`config.mk`:
```
export PLATFORM = ihp-sg13g2
export DESIGN_NAME = spike_aer_encoder
export DESIGN_NICKNAME = d
export VERILOG_FILES = /design/src/rtl/spike_aer_encoder.sv
export SDC_FILE = /design/constraint.sdc
export NUM_CORES = 1
export LEC_CHECK = 0
export BUFFER_PORTS_ARGS = -buffer_cell sg13g2_buf_2
export CORE_MARGIN = 30
export CORE_UTILIZATION = 30
export CTS_BUF_LIST = sg13g2_buf_8
export CTS_CLUSTER_DIAMETER = 100
export DETAILED_ROUTE_END_ITERATION = 7
export HOLD_SLACK_MARGIN = 0.12
export PLACE_DENSITY = 0.54
export RECOVER_POWER = 25
export REMOVE_ABC_BUFFERS = 1
export SLEW_MARGIN = 25
export SYNTH_ARGS = -nofsm -noshare
export SYNTH_HDL_FRONTEND = slang
export SYNTH_SLANG_ARGS = --single-unit
```
`constraint.sdc`:
```
create_clock -name clk_i -period 3 [get_ports clk_i]
set_clock_uncertainty 0.2 [all_clocks]
set_input_delay 0.3 -clock clk_i [delete_from_list [all_inputs] [get_ports clk_i]]
set_output_delay 0.3 -clock clk_i [all_outputs]
set_load 0.02 [all_outputs]
```
`src/rtl/spike_aer_encoder.sv`:
```
// spike_aer_encoder: latches neuron spikes, round-robin arbitrates them into a FIFO
// and emits them as AER addresses with valid/ready handshake and a saturating drop counter.
module spike_aer_encoder #(
  parameter int NUM_NEURONS = 8,
  parameter int FIFO_DEPTH  = 4
) (
  input  logic                           clk_i,
  input  logic                           rst_i,
  input  logic [NUM_NEURONS-1:0]         spike_i,
  output logic                           aer_valid_o,
  input  logic                           aer_ready_i,
  output logic [$clog2(NUM_NEURONS)-1:0] aer_addr_o,
  output logic [7:0]                     drop_count_o
);
  localparam int ADDR_W = $clog2(NUM_NEURONS);
  localparam int PTR_W  = $clog2(FIFO_DEPTH);
  localparam logic [ADDR_W:0]   N_L  = (ADDR_W+1)'(NUM_NEURONS);
  localparam logic [ADDR_W-1:0] LAST = ADDR_W'(NUM_NEURONS - 1);
  localparam logic [PTR_W:0]    FULL = (PTR_W+1)'(FIFO_DEPTH);

  logic [NUM_NEURONS-1:0] r_pending;
  logic [ADDR_W-1:0]      r_rr_ptr;
  logic [ADDR_W-1:0]      r_mem [FIFO_DEPTH];
  logic [PTR_W-1:0]       r_wp, r_rp;
  logic [PTR_W:0]         r_cnt;
  logic [7:0]             r_drop;

  logic [NUM_NEURONS-1:0] w_rot, w_gnt_oh, w_drop;
  logic [ADDR_W-1:0]      w_off, w_gnt, w_nxt;
  logic [ADDR_W:0]        w_sum;
  logic [8:0]             w_ndrop;
  logic [9:0]             w_dsum;
  logic                   w_pop, w_grant;

  assign aer_valid_o  = r_cnt != '0;
  assign aer_addr_o   = aer_valid_o ? r_mem[r_rp] : '0;
  assign drop_count_o = r_drop;
  assign w_pop        = aer_valid_o && aer_ready_i;
  assign w_grant      = (|r_pending) && ((r_cnt != FULL) || w_pop);

  // Rotate pending so bit 0 is rr_ptr; the lowest set bit is the winner's offset.
  always_comb begin
    w_rot = NUM_NEURONS'({r_pending, r_pending} >> r_rr_ptr);
    w_off = '0;
    for (int i = NUM_NEURONS - 1; i >= 0; i--) if (w_rot[i]) w_off = ADDR_W'(i);
    w_sum    = {1'b0, r_rr_ptr} + {1'b0, w_off};
    w_gnt    = (w_sum >= N_L) ? ADDR_W'(w_sum - N_L) : w_sum[ADDR_W-1:0];
    w_nxt    = (w_gnt == LAST) ? '0 : w_gnt + 1'b1;
    w_gnt_oh = w_grant ? ({{(NUM_NEURONS-1){1'b0}}, 1'b1} << w_gnt) : '0;
    w_drop   = spike_i & r_pending & ~w_gnt_oh;
    w_ndrop  = '0;
    for (int i = 0; i < NUM_NEURONS; i++) w_ndrop = w_ndrop + {8'b0, w_drop[i]};
    w_dsum   = {2'b0, r_drop} + {1'b0, w_ndrop};
  end

  always_ff @(posedge clk_i) begin
    if (rst_i) begin
      r_pending <= '0;
      r_rr_ptr  <= '0;
      r_wp      <= '0;
      r_rp      <= '0;
      r_cnt     <= '0;
      r_drop    <= '0;
    end else begin
      r_pending <= (r_pending & ~w_gnt_oh) | spike_i;
      if (w_grant) begin
        r_wp     <= r_wp + 1'b1;
        r_rr_ptr <= w_nxt;
      end
      if (w_pop) r_rp <= r_rp + 1'b1;
      r_cnt  <= r_cnt + (PTR_W+1)'(w_grant) - (PTR_W+1)'(w_pop);
      r_drop <= (w_dsum > 10'd255) ? 8'hFF : w_dsum[7:0];
    end
  end

  always_ff @(posedge clk_i) begin
    if (!rst_i && w_grant) r_mem[r_wp] <= w_gnt;
  end
endmodule
```
* After elaboration in Yosys (flattened, before gate mapping)
Memories as Yosys holds them, arrays and structs flattened. A register that Yosys moved wholly into a read port is not among the register bits.
Cells that the tools add are included.
** Storage, ports and cells
- Memories :: 1
- Bits in writable memories :: 12
- Word-level logic and storage cells :: 57
- Output and inout bits :: 12
- Register bits :: 26
- Input port bits :: 11
** Memories
- r_mem :: depth 4, width 3, rd ports 1, clocked after memory_dff 1, write ports 1, RTL line 23 : logic [ADDR_W-1:0] r_mem [FIFO_DEPTH];
** Cells by class
- $add $sub $neg :: 15
- Bitwise logic cells :: 5
- Shifts and indexed selects :: 2
- Equality and inequality tests :: 2
- Reduce and logical (&&, ||, !) cells :: 7
- Multiplexer cells :: 17
- $lt $le $gt $ge :: 2
** Operator list (number)
- 3-bit two-way mux :: 11
- 8-bit bitwise AND :: 3
- 8-bit two-way mux :: 2
- 16-bit by 3-bit right shift with 8-bit output :: 1
- 8-bit by 8-bit adder with 9-bit output :: 1
- 9-bit by 8-bit greater-than comparator with 1-bit output, second input constant :: 1
- 7-bit by 1-bit adder with 8-bit output :: 1
- 8-bit NOT :: 1
- 8-bit OR :: 1
- 8-bit OR reduction :: 1
- 1-bit by 3-bit << shifter with 8-bit output, first input constant :: 1
- 6-bit by 1-bit adder with 7-bit output :: 1
- 5-bit by 1-bit adder with 6-bit output :: 1
- 4-bit by 1-bit adder with 5-bit output :: 1
- 2-bit by 1-bit adder with 2-bit output, second input constant :: 2
- 3-bit by 1-bit adder with 4-bit output :: 1
- 3-bit by 3-bit adder with 4-bit output :: 1
- 4-bit greater-or-equal comparator, second input constant :: 1
- 2-bit two-way mux :: 2
- 2-bit by 1-bit adder with 3-bit output :: 1
- 3-bit by 1-bit adder with 3-bit output :: 1
- 3-bit by 1-bit adder with 3-bit output, second input constant :: 1
- 3-bit == test, second input constant :: 1
- 1-bit logical AND :: 3
- 8 further kinds :: 9

* Longest topological paths before layout
Gate-level depths: netlist of the first run.
- Word-level depth :: 26
- Gate-level depth with buffers :: 21
- Mapped depth without buffers :: 16

* Worst setup path before layout of the first run
No wires, ideal clock.
- Path type :: register -> register
- From :: register r_rr_ptr[1]
- To :: register r_drop[2] (netlist: drop_count_o[2])
- Stages on the path, launching flop included :: 20
- Path slack :: -197 ps
- Buffers on the path :: 3
- Arrival time :: 2859 ps
- Library setup time :: 138 ps
- Cell sequence :: dfrbpq_1 buf_8 mux2_2 mux2_1 o21ai_1 nand3b_1 a21oi_2 xnor2_1 mux2_2 buf_8 a221oi_1 buf_4 xor2_1 xnor2_1 xnor2_1 a221oi_1 nor3_2 a21oi_2 mux2_1 a221oi_1
** On the way
- Word-level cells in the longest chain between the ends :: 26
** RTL lines
- start, declared :: RTL line 22 : logic [ADDR_W-1:0] r_rr_ptr;
- start signal, assigned :: RTL line 68 : r_rr_ptr <= w_nxt;
- 16-bit by 3-bit right shift with 8-bit output :: RTL line 43 : w_rot = NUM_NEURONS'({r_pending, r_pending} >> r_rr_ptr);
- 3-bit two-way mux (8 in a row) :: RTL line 45 : for (int i = NUM_NEURONS - 1; i >= 0; i--) if (w_rot[i]) w_off = ADDR_W'(i);
- 3-bit by 3-bit adder with 4-bit output (*) :: RTL line 46 : w_sum = {1'b0, r_rr_ptr} + {1'b0, w_off};
- 4-bit greater-or-equal comparator / 3-bit by 1-bit subtractor with 3-bit output (equally long branches) :: RTL line 47 : w_gnt = (w_sum >= N_L) ? ADDR_W'(w_sum - N_L) : w_sum[ADDR_W-1:0];
- 3-bit two-way mux (*) :: RTL line 47
- 1-bit by 3-bit << shifter with 8-bit output (*) :: RTL line 49 : w_gnt_oh = w_grant ? ({{(NUM_NEURONS-1){1'b0}}, 1'b1} << w_gnt) : '0;
- 8-bit two-way mux (*) :: RTL line 49
- 8-bit NOT (*) :: RTL line 50 : w_drop = spike_i & r_pending & ~w_gnt_oh;
- [3 not listed]
- 3-bit by 1-bit adder with 4-bit output :: RTL line 52 : for (int i = 0; i < NUM_NEURONS; i++) w_ndrop = w_ndrop + {8'b0, w_drop[i]};
- 4-bit by 1-bit adder with 5-bit output :: RTL line 52
- 5-bit by 1-bit adder with 6-bit output :: RTL line 52
- 6-bit by 1-bit adder with 7-bit output :: RTL line 52
- 7-bit by 1-bit adder with 8-bit output (*) :: RTL line 52
- 8-bit by 8-bit adder with 9-bit output (*) :: RTL line 53 : w_dsum = {2'b0, r_drop} + {1'b0, w_ndrop};
- 9-bit by 8-bit greater-than comparator with 1-bit output :: RTL line 72 : r_drop <= (w_dsum > 10'd255) ? 8'hFF : w_dsum[7:0];
- 8-bit two-way mux (*) :: RTL line 72
- end signal, assigned :: RTL line 72
- end, declared :: RTL line 26 : logic [7:0] r_drop;
Every way passes the cells marked *; elsewhere a longest branch is shown, timed or not.
A chain may end at the register's enable or synchronous reset.

* Worst setup path in the final report of the first run
- From :: register r_rr_ptr[1]
- To :: register r_drop[6] (netlist: drop_count_o[6])
The elaborated chain is that of the path after synthesis.

==> impl_metrics.csv, run 1 <==
group,metric,value,unit
clock_tree,clock_latency,0.18,ns
route,routed_wl,14800,um
global_route,grt_pass1_vias,3872,
synth,synth_area,0.00633,sq mm
cells_and_area,area_growth,34.8,%
global_route,grt_pass1_wl,23600,um
worst_setup_path,reg2reg_slack,-0.29,ns
synth,synth_area_leaders,"dfrbpq_1 (31%), mux4_1 (5.4%), a21oi_1 (5.3%)",
synth,synth.distinct_cells,38,
timing,drv_fanout,0,
worst_setup_path,crit_fanout,7,
timing,final-hold-violation-count,0,
cells_and_area,drive_gt1_share,12.5,%
global_route,grt_start_max_net_pins,9,
synth,synth_comb_area_leader,"simple AND/OR/NAND/NOR gates",
pwr,pwr_density_cell,401,mW/mm^2
pwr,vdd_drop_max,10.6,mV
worst_setup_path,ff2ff_path_depth,21,
timing,setup_tns,-2.18,ns
clock_tree,cts_tree,"done",
synth,synth_top_area_share,31.0,%
synth,ys_seq_area_share,31.0,%
timing,clock.fmax,304,MHz
synth,avgSynthCellArea,13.9,sq um
timing,rsz0062_at_grt,"true",
status,status,"complete, but fails checks",
placed_design,place.gp.congestion,0.498,
synth,ys_ff_latch,40,
die,start_util,30.4,%
synth,yosys_most_used_dff,"dfrbpq_1",
route,via_count,3855,
synth,synth_warnings,1,
die,fp.dieH,205,um
worst_setup_path,r2r-end,"drop_count_o[6]",
cells_and_area,layout.nets,708,
route,first_pass_iters,4,
synth,yosysTopAreaCell,"dfrbpq_1",
worst_setup_path,arrival,3.12,ns
timing,finalWorstSetupSlack,-0.287,ns
synth,synth.most_common_cell,"nor2_1",
worst_setup_path,r2r-start,"r_rr_ptr[1]",
cells_and_area,fin_util,41.0,%
global_route,antenna_found_initial,0,
worst_hold_path,holdCritStartpoint,"r_mem[1][1]",
placed_design,preCtsSetupSlack,-0.291,ns
die,core,0.0208,sq mm
synth,synth-simple-area-share,25.9,%
clock_tree,cts.sinks,40,
timing,setup_viol,8,
route,drc,0,
die,die_x,205,um
route,ant_nets,0,
worst_hold_path,hp-class,"reg2reg",
die,placementRows,38,
synth,synth_xor_area_share,5.27,%
clock_tree,cts_root_buffer,"buf_8",
worst_setup_path,crit_type,"reg2reg",
synth,yosys-top-cells-count,"nor2_1 (46), nand2_1 (41), dfrbpq_1 (40)",
clock_tree,cts.clk_slew.worst_paths,0.03,ns
clock_tree,clockBufferDepth,2,
timing,period_needed,3.29,ns
global_route,grt_overflow_total,0,
synth,synth_cells,456,
global_route,track_usage,4.74,%
synth,synth-compound-area-share,18.9,%
die,fp.dieArea,0.0421,sq mm
status,violations,"setup timing",
synth,synth.area.mux_share,10.3,%
worst_hold_path,holdPathEnd,"r_mem[1][1]",
worst_setup_path,end_kind,"register",
die,n_tap_cell,0,
timing,finalCritPeriodShare,110,%
run,drv_cap,0,
route,routedWlPerCell,21.3,um
placed_design,hpwlAfterDp,11500,um
cells_and_area,diodes,0,
clock_tree,cts.htree.levels,3,
timing,fin_worst_hold_slack,0.119,ns
timing,slew_violations,0,
pwr,p_leak,802,nW
die,num_io_pins,23,
worst_setup_path,required,2.83,ns
worst_hold_path,worstHoldPathCells,1,
worst_setup_path,start_kind,"register",
timing,slew_headroom,90.6,%
route,vias_per_cell,5.55,
timing,worstMarginPinSlew,0.235,ns
route,drt_iter0_drc,231,
clock_tree,numCtsBuffers,9,
placed_design,portBuffers,22,
sequential cells by signal, indices dropped and copies added (netlist names), named ones only:
signal        flops
r_pending         8
drop_count_o      8
r_wp              2
r_rr_ptr          3
r_rp              2
r_cnt             3
r_mem            12
what timing repair did:
action | 4_1_cts | 5_1_grt
setup endpoints to repair | 8 | 9
endpoints found under the hold margin | 16 | 0
cloned | 0 | 0
resized for setup | 27 | 16
hold buffers | 16 | 0
pin swaps | 29 | 33
setup buffers | 41 | 19
cells by family (layout without fill, tap and decap cells):
logic type / after synthesis / in the layout
compound gates: 113 / 113
buf+inv: 65 / 265
flops: 40 / 40
simple gates: 188 / 188
mux: 26 / 26
other cells: 1 / 40
xor+xnor: 23 / 23
cells in the final DEF (no fill, tap or decap), drive strengths merged:
master / instances
mux4: 9
a221oi: 17
nor3: 16
nand2b: 9
a21oi: 39
dfrbpq: 40
or4: 2
buf: 223
or2: 6
nand4: 7
or3: 3
xnor2: 19
o21ai: 37
tiehi: 40
and3: 4
nand3: 13
xor2: 4
nor2: 47
and4: 1
dlygate4sd3: 16
nor2b: 5
and2: 23
a22oi: 5
inv: 26
nand2: 42
nor4: 4
a21o: 15
nand3b: 6
mux2: 17
worst max-delay path by stage:
stage                           start              end  slack (ns)  cells after the start
after global placement    r_rr_ptr[1]  drop_count_o[6]       -0.21                     21
after detailed placement  r_rr_ptr[1]  drop_count_o[6]       -0.29                     22
after floorplan           r_rr_ptr[1]  drop_count_o[2]       -0.57                     16
after CTS                 r_rr_ptr[1]  drop_count_o[6]       -0.22                     21
after global routing      r_rr_ptr[1]  drop_count_o[5]       -0.52                     23
final                     r_rr_ptr[1]  drop_count_o[6]       -0.29                     21
area by class of cell:
| type | count | area (sq um) |
|---|---|---|
| Fill cell | 1372 | 12300 |
| Multi-Input combinational cell | 350 | 3950 |
| Timing Repair Buffer | 230 | 1980 |
| Sequential cell | 40 | 1960 |
| Tie cell | 40 | 290 |
| Clock buffer | 9 | 212 |
| Inverter | 26 | 143 |
where the power goes:
| group | switching [mW] | total (mW) | internal, mW |
|---|---|---|---|
| clock network | 0.150 | 0.371 | 0.220 |
| registers | 0.0675 | 0.979 | 0.911 |
| logic | 1.03 | 2.07 | 1.05 |
| total | 1.25 | 3.42 | 2.18 |
through the flow:
stage	instances	instance area [sq um]	total power, mW
after global placement	620	7520	2.73
after CTS	686	8410	3.35
after floorplan	456	6220	2.08
after global routing	695	8530	3.67
after detailed placement	620	7520	2.76
final	695	8530	3.42
routing by layer:
| layer | global-route usage (%) | wire (um) |
|---|---|---|
| Metal5 | 0 | 0 |
| Metal4 | 0 | 622 |
| Metal3 | 7.49 | 6310 |
| Metal2 | 11.9 | 7900 |
worst max-delay path, stage by stage (launching register included):
cell and delay, ns:
dfrbpq_2 0.20, buf_8 0.09, mux2_2 0.21, mux2_1 0.14
o21ai_1 0.11, nand3b_1 0.14, a21oi_2 0.13, xnor2_1 0.13
buf_1 0.10, mux2_2 0.19, a221oi_1 0.22, buf_2 0.16
nand2_2 0.06, buf_1 0.08, a22oi_1 0.11, a21o_2 0.15
buf_1 0.07, a221oi_1 0.10, nor3_2 0.18, a21o_1 0.18
nand2_2 0.08, a221oi_1 0.13
No activity file was read; power rests on OpenSTA's default activity.
==> run 2, diff against run 1 <==
--- a/config.mk
+++ b/config.mk
@@ -5,6 +5,7 @@
 export SDC_FILE = /design/constraint.sdc
 export NUM_CORES = 1
 export LEC_CHECK = 0
+export ABC_AREA = 1
 export BUFFER_PORTS_ARGS = -buffer_cell sg13g2_buf_2
 export CORE_MARGIN = 30
 export CORE_UTILIZATION = 30
@@ -12,7 +13,7 @@
 export CTS_CLUSTER_DIAMETER = 100
 export DETAILED_ROUTE_END_ITERATION = 7
 export HOLD_SLACK_MARGIN = 0.12
-export PLACE_DENSITY = 0.54
+export PLACE_DENSITY = 0.55
 export RECOVER_POWER = 25
 export REMOVE_ABC_BUFFERS = 1
 export SLEW_MARGIN = 25
==> impl_metrics.csv, run 2 <==
group,metric,value,unit
timing,slew_headroom,83.6,%
status,violations,"setup timing",
cells_and_area,mostFrequentLayoutCells,"buf_1 (91), inv_1 (48), nand2_1 (47)",
global_route,grt_start_max_net_pins,9,
route,routedWlPerCell,17.5,um
die,num_io_pins,23,
route,routed_wl,9670,um
pwr,total_power,2.91,mW
timing,setup_tns,-2.78,ns
synth,synth_top_area_share,39.6,%
synth,synth_area,0.00495,sq mm
timing,clock.fmax,296,MHz
synth,ys_seq_area_share,39.6,%
route,via_count,2829,
cells_and_area,mostFrequentLayoutCell,"buf_1",
synth,ys_ff_latch,40,
worst_setup_path,r2r-end,"drop_count_o[0]",
cells_and_area,largest_reg_flops,12,
synth,synth_area_leaders,"dfrbpq_1 (40%), nand2_1 (10%), nand3_1 (7.9%)",
clock_tree,clock_latency,0.17,ns
global_route,antenna_found_initial,0,
timing,finalWorstSetupSlack,-0.379,ns
die,fp.dieArea,0.0355,sq mm
synth,synth.distinct_cells,32,
cells_and_area,instances_no_fill,553,
route,first_pass_iters,4,
clock_tree,clockBufferDepth,2,
timing,fin_worst_hold_slack,0.117,ns
clock_tree,cts.sinks,40,
die,die_x,188,um
pwr,vdd_drop_max,10.0,mV
cells_and_area,area_growth,33.7,%
worst_setup_path,ff2ff_path_depth,37,
clock_tree,cts.clk_slew.worst_paths,0.03,ns
cells_and_area,regMostFlops,"r_mem",
timing,rsz0062_at_grt,"true",
route,wl_metal2,5620,um
cells_and_area,fin_util,41.4,%
synth,yosysTopAreaCell,"dfrbpq_1",
worst_hold_path,holdCritStartpoint,"r_mem[3][1]",
synth,synth_warnings,1,
timing,setup_viol,8,
placed_design,place.gp.congestion,0.480,
placed_design,preCtsSetupSlack,-0.432,ns
placed_design,hpwlAfterDp,7540,um
route,routed-wl-metal4,114,um
worst_setup_path,crit_start,"r_rr_ptr[0]",
timing,final-hold-violation-count,0,
route,ant_nets,0,
clock_tree,cts_root_buffer,"buf_8",
placed_design,portBuffers,22,
worst_setup_path,crit_type,"reg2reg",
worst_setup_path,crit_fanout,8,
placed_design,placed_area,0.00588,sq mm
timing,worstMarginPinSlew,0.410,ns
cells_and_area,final_area,0.00662,sq mm
route,metal3_length,3930,um
cells_and_area,drive_gt1_share,15.9,%
die,start_util,31.0,%
die,placementRows,33,
die,core,0.0160,sq mm
clock_tree,cts_tree,"done",
global_route,grt_pass1_vias,2880,
cells_and_area,diodes,0,
worst_setup_path,required,2.85,ns
worst_setup_path,end_kind,"register",
synth,avgSynthCellArea,12.9,sq um
route,vias_per_cell,5.12,
run,drv_cap,0,
synth,yosys-top-cells-count,"nand2_1 (68), inv_1 (49), nand3_1 (43)",
worst_setup_path,cp_slowest_cell,"dfrbpq_2",
timing,slew_violations,0,
route,drc,0,
placed_design,dp_cells,508,
worst_hold_path,hp-class,"reg2reg",
pwr,pwr_density_cell,440,mW/mm^2
worst_setup_path,arrival,3.23,ns
global_route,grt_pass1_wl,15900,um
pwr,p_leak,612,nW
global_route,track_usage,3.76,%
worst_setup_path,r2r-start,"r_rr_ptr[0]",
worst_setup_path,max_stage_delay,0.21,ns
worst_setup_path,start_kind,"register",
route,drt_iter0_drc,97,
worst_setup_path,critPathCapture,"drop_count_o[0]",
timing,finalCritPeriodShare,113,%
clock_tree,cts.htree.levels,3,
worst_hold_path,worstHoldPathCells,1,
global_route,grt_overflow_total,0,
clock_tree,numCtsBuffers,9,
worst_setup_path,reg2reg_slack,-0.38,ns
synth,synth_cells,383,
timing,drv_fanout,0,
status,status,"complete, but fails checks",
die,n_tap_cell,0,
synth,synth.most_common_cell,"nand2_1",
die,fp.dieH,188,um
cells_and_area,layout.nets,566,
synth,yosys_most_used_dff,"dfrbpq_1",
timing,period_needed,3.38,ns
[run 2: cell types whose count changed after synthesis, sizes merged, moves of 17 or more]
cell    change
nand2      +42
buf        -32
nand3      +30
inv        +26
o21ai      -26
a221oi     -17
and2       -17
[run 2: worst min-delay path by stage]
stage / to / slack (ns)
2_1_floorplan: r_mem[0][0] / 0.08
3_3_place_gp: r_mem[2][2] / 0.1
3_5_place_dp: r_mem[3][0] / 0.09
4_1_cts: r_rp[1] / 0.12
5_1_grt: r_pending[6] / 0.13
6_report: r_mem[3][1] / 0.12
[run 2: cell type report]
type	instances	area [sq um]
multi-input combinational	283	2670
timing repair buffer	129	1190
clock buffer	9	212
tie	40	290
fill	1053	9370
sequential	40	1960
inverter	52	294
[run 2: worst max-delay path: cells and delay by family (launching register included)]
| kind | cells | cell delay, ns |
|---|---|---|
| XOR/XNOR | 2 | 0.23 |
| AND/OR/NAND/NOR | 24 | 1.86 |
| buffers and inverters | 11 | 0.76 |
| flip-flops | 1 | 0.21 |
[run 2: routing by layer]
layer,track usage (%),vias up,part of all wire (%)
Metal2,9.69,1225,58
Metal5,0,-,0
Metal3,5.76,34,41
Metal1,-,1570,-
Metal4,0,0,1.2
[run 2: what timing repair did]
item | 4_1_cts | 5_1_grt
gates resized for setup | 17 | 14
hold buffers | 17 | 0
pin swaps | 29 | 25
endpoints found under the setup margin | 8 | 8
setup buffers | 18 | 2
hold endpoints to repair | 17 | 0
[run 2: cells by family after synthesis]
| logic type | after synthesis | synth area share [%] |
|---|---|---|
| compound gates | 55 | 10.6 |
| other cells | 1 | 0.147 |
| simple gates | 213 | 36.8 |
| flops | 40 | 39.6 |
| buf+inv | 59 | 8.28 |
| mux | 2 | 0.733 |
| xor+xnor | 13 | 3.81 |
[run 2: report_power, final]
| part | internal [mW] | switching (mW) | total (mW) |
|---|---|---|---|
| clock network | 0.220 | 0.136 | 0.357 |
| registers | 0.940 | 0.0601 | 1.00 |
| logic | 0.730 | 0.827 | 1.56 |
| total | 1.89 | 1.02 | 2.91 |
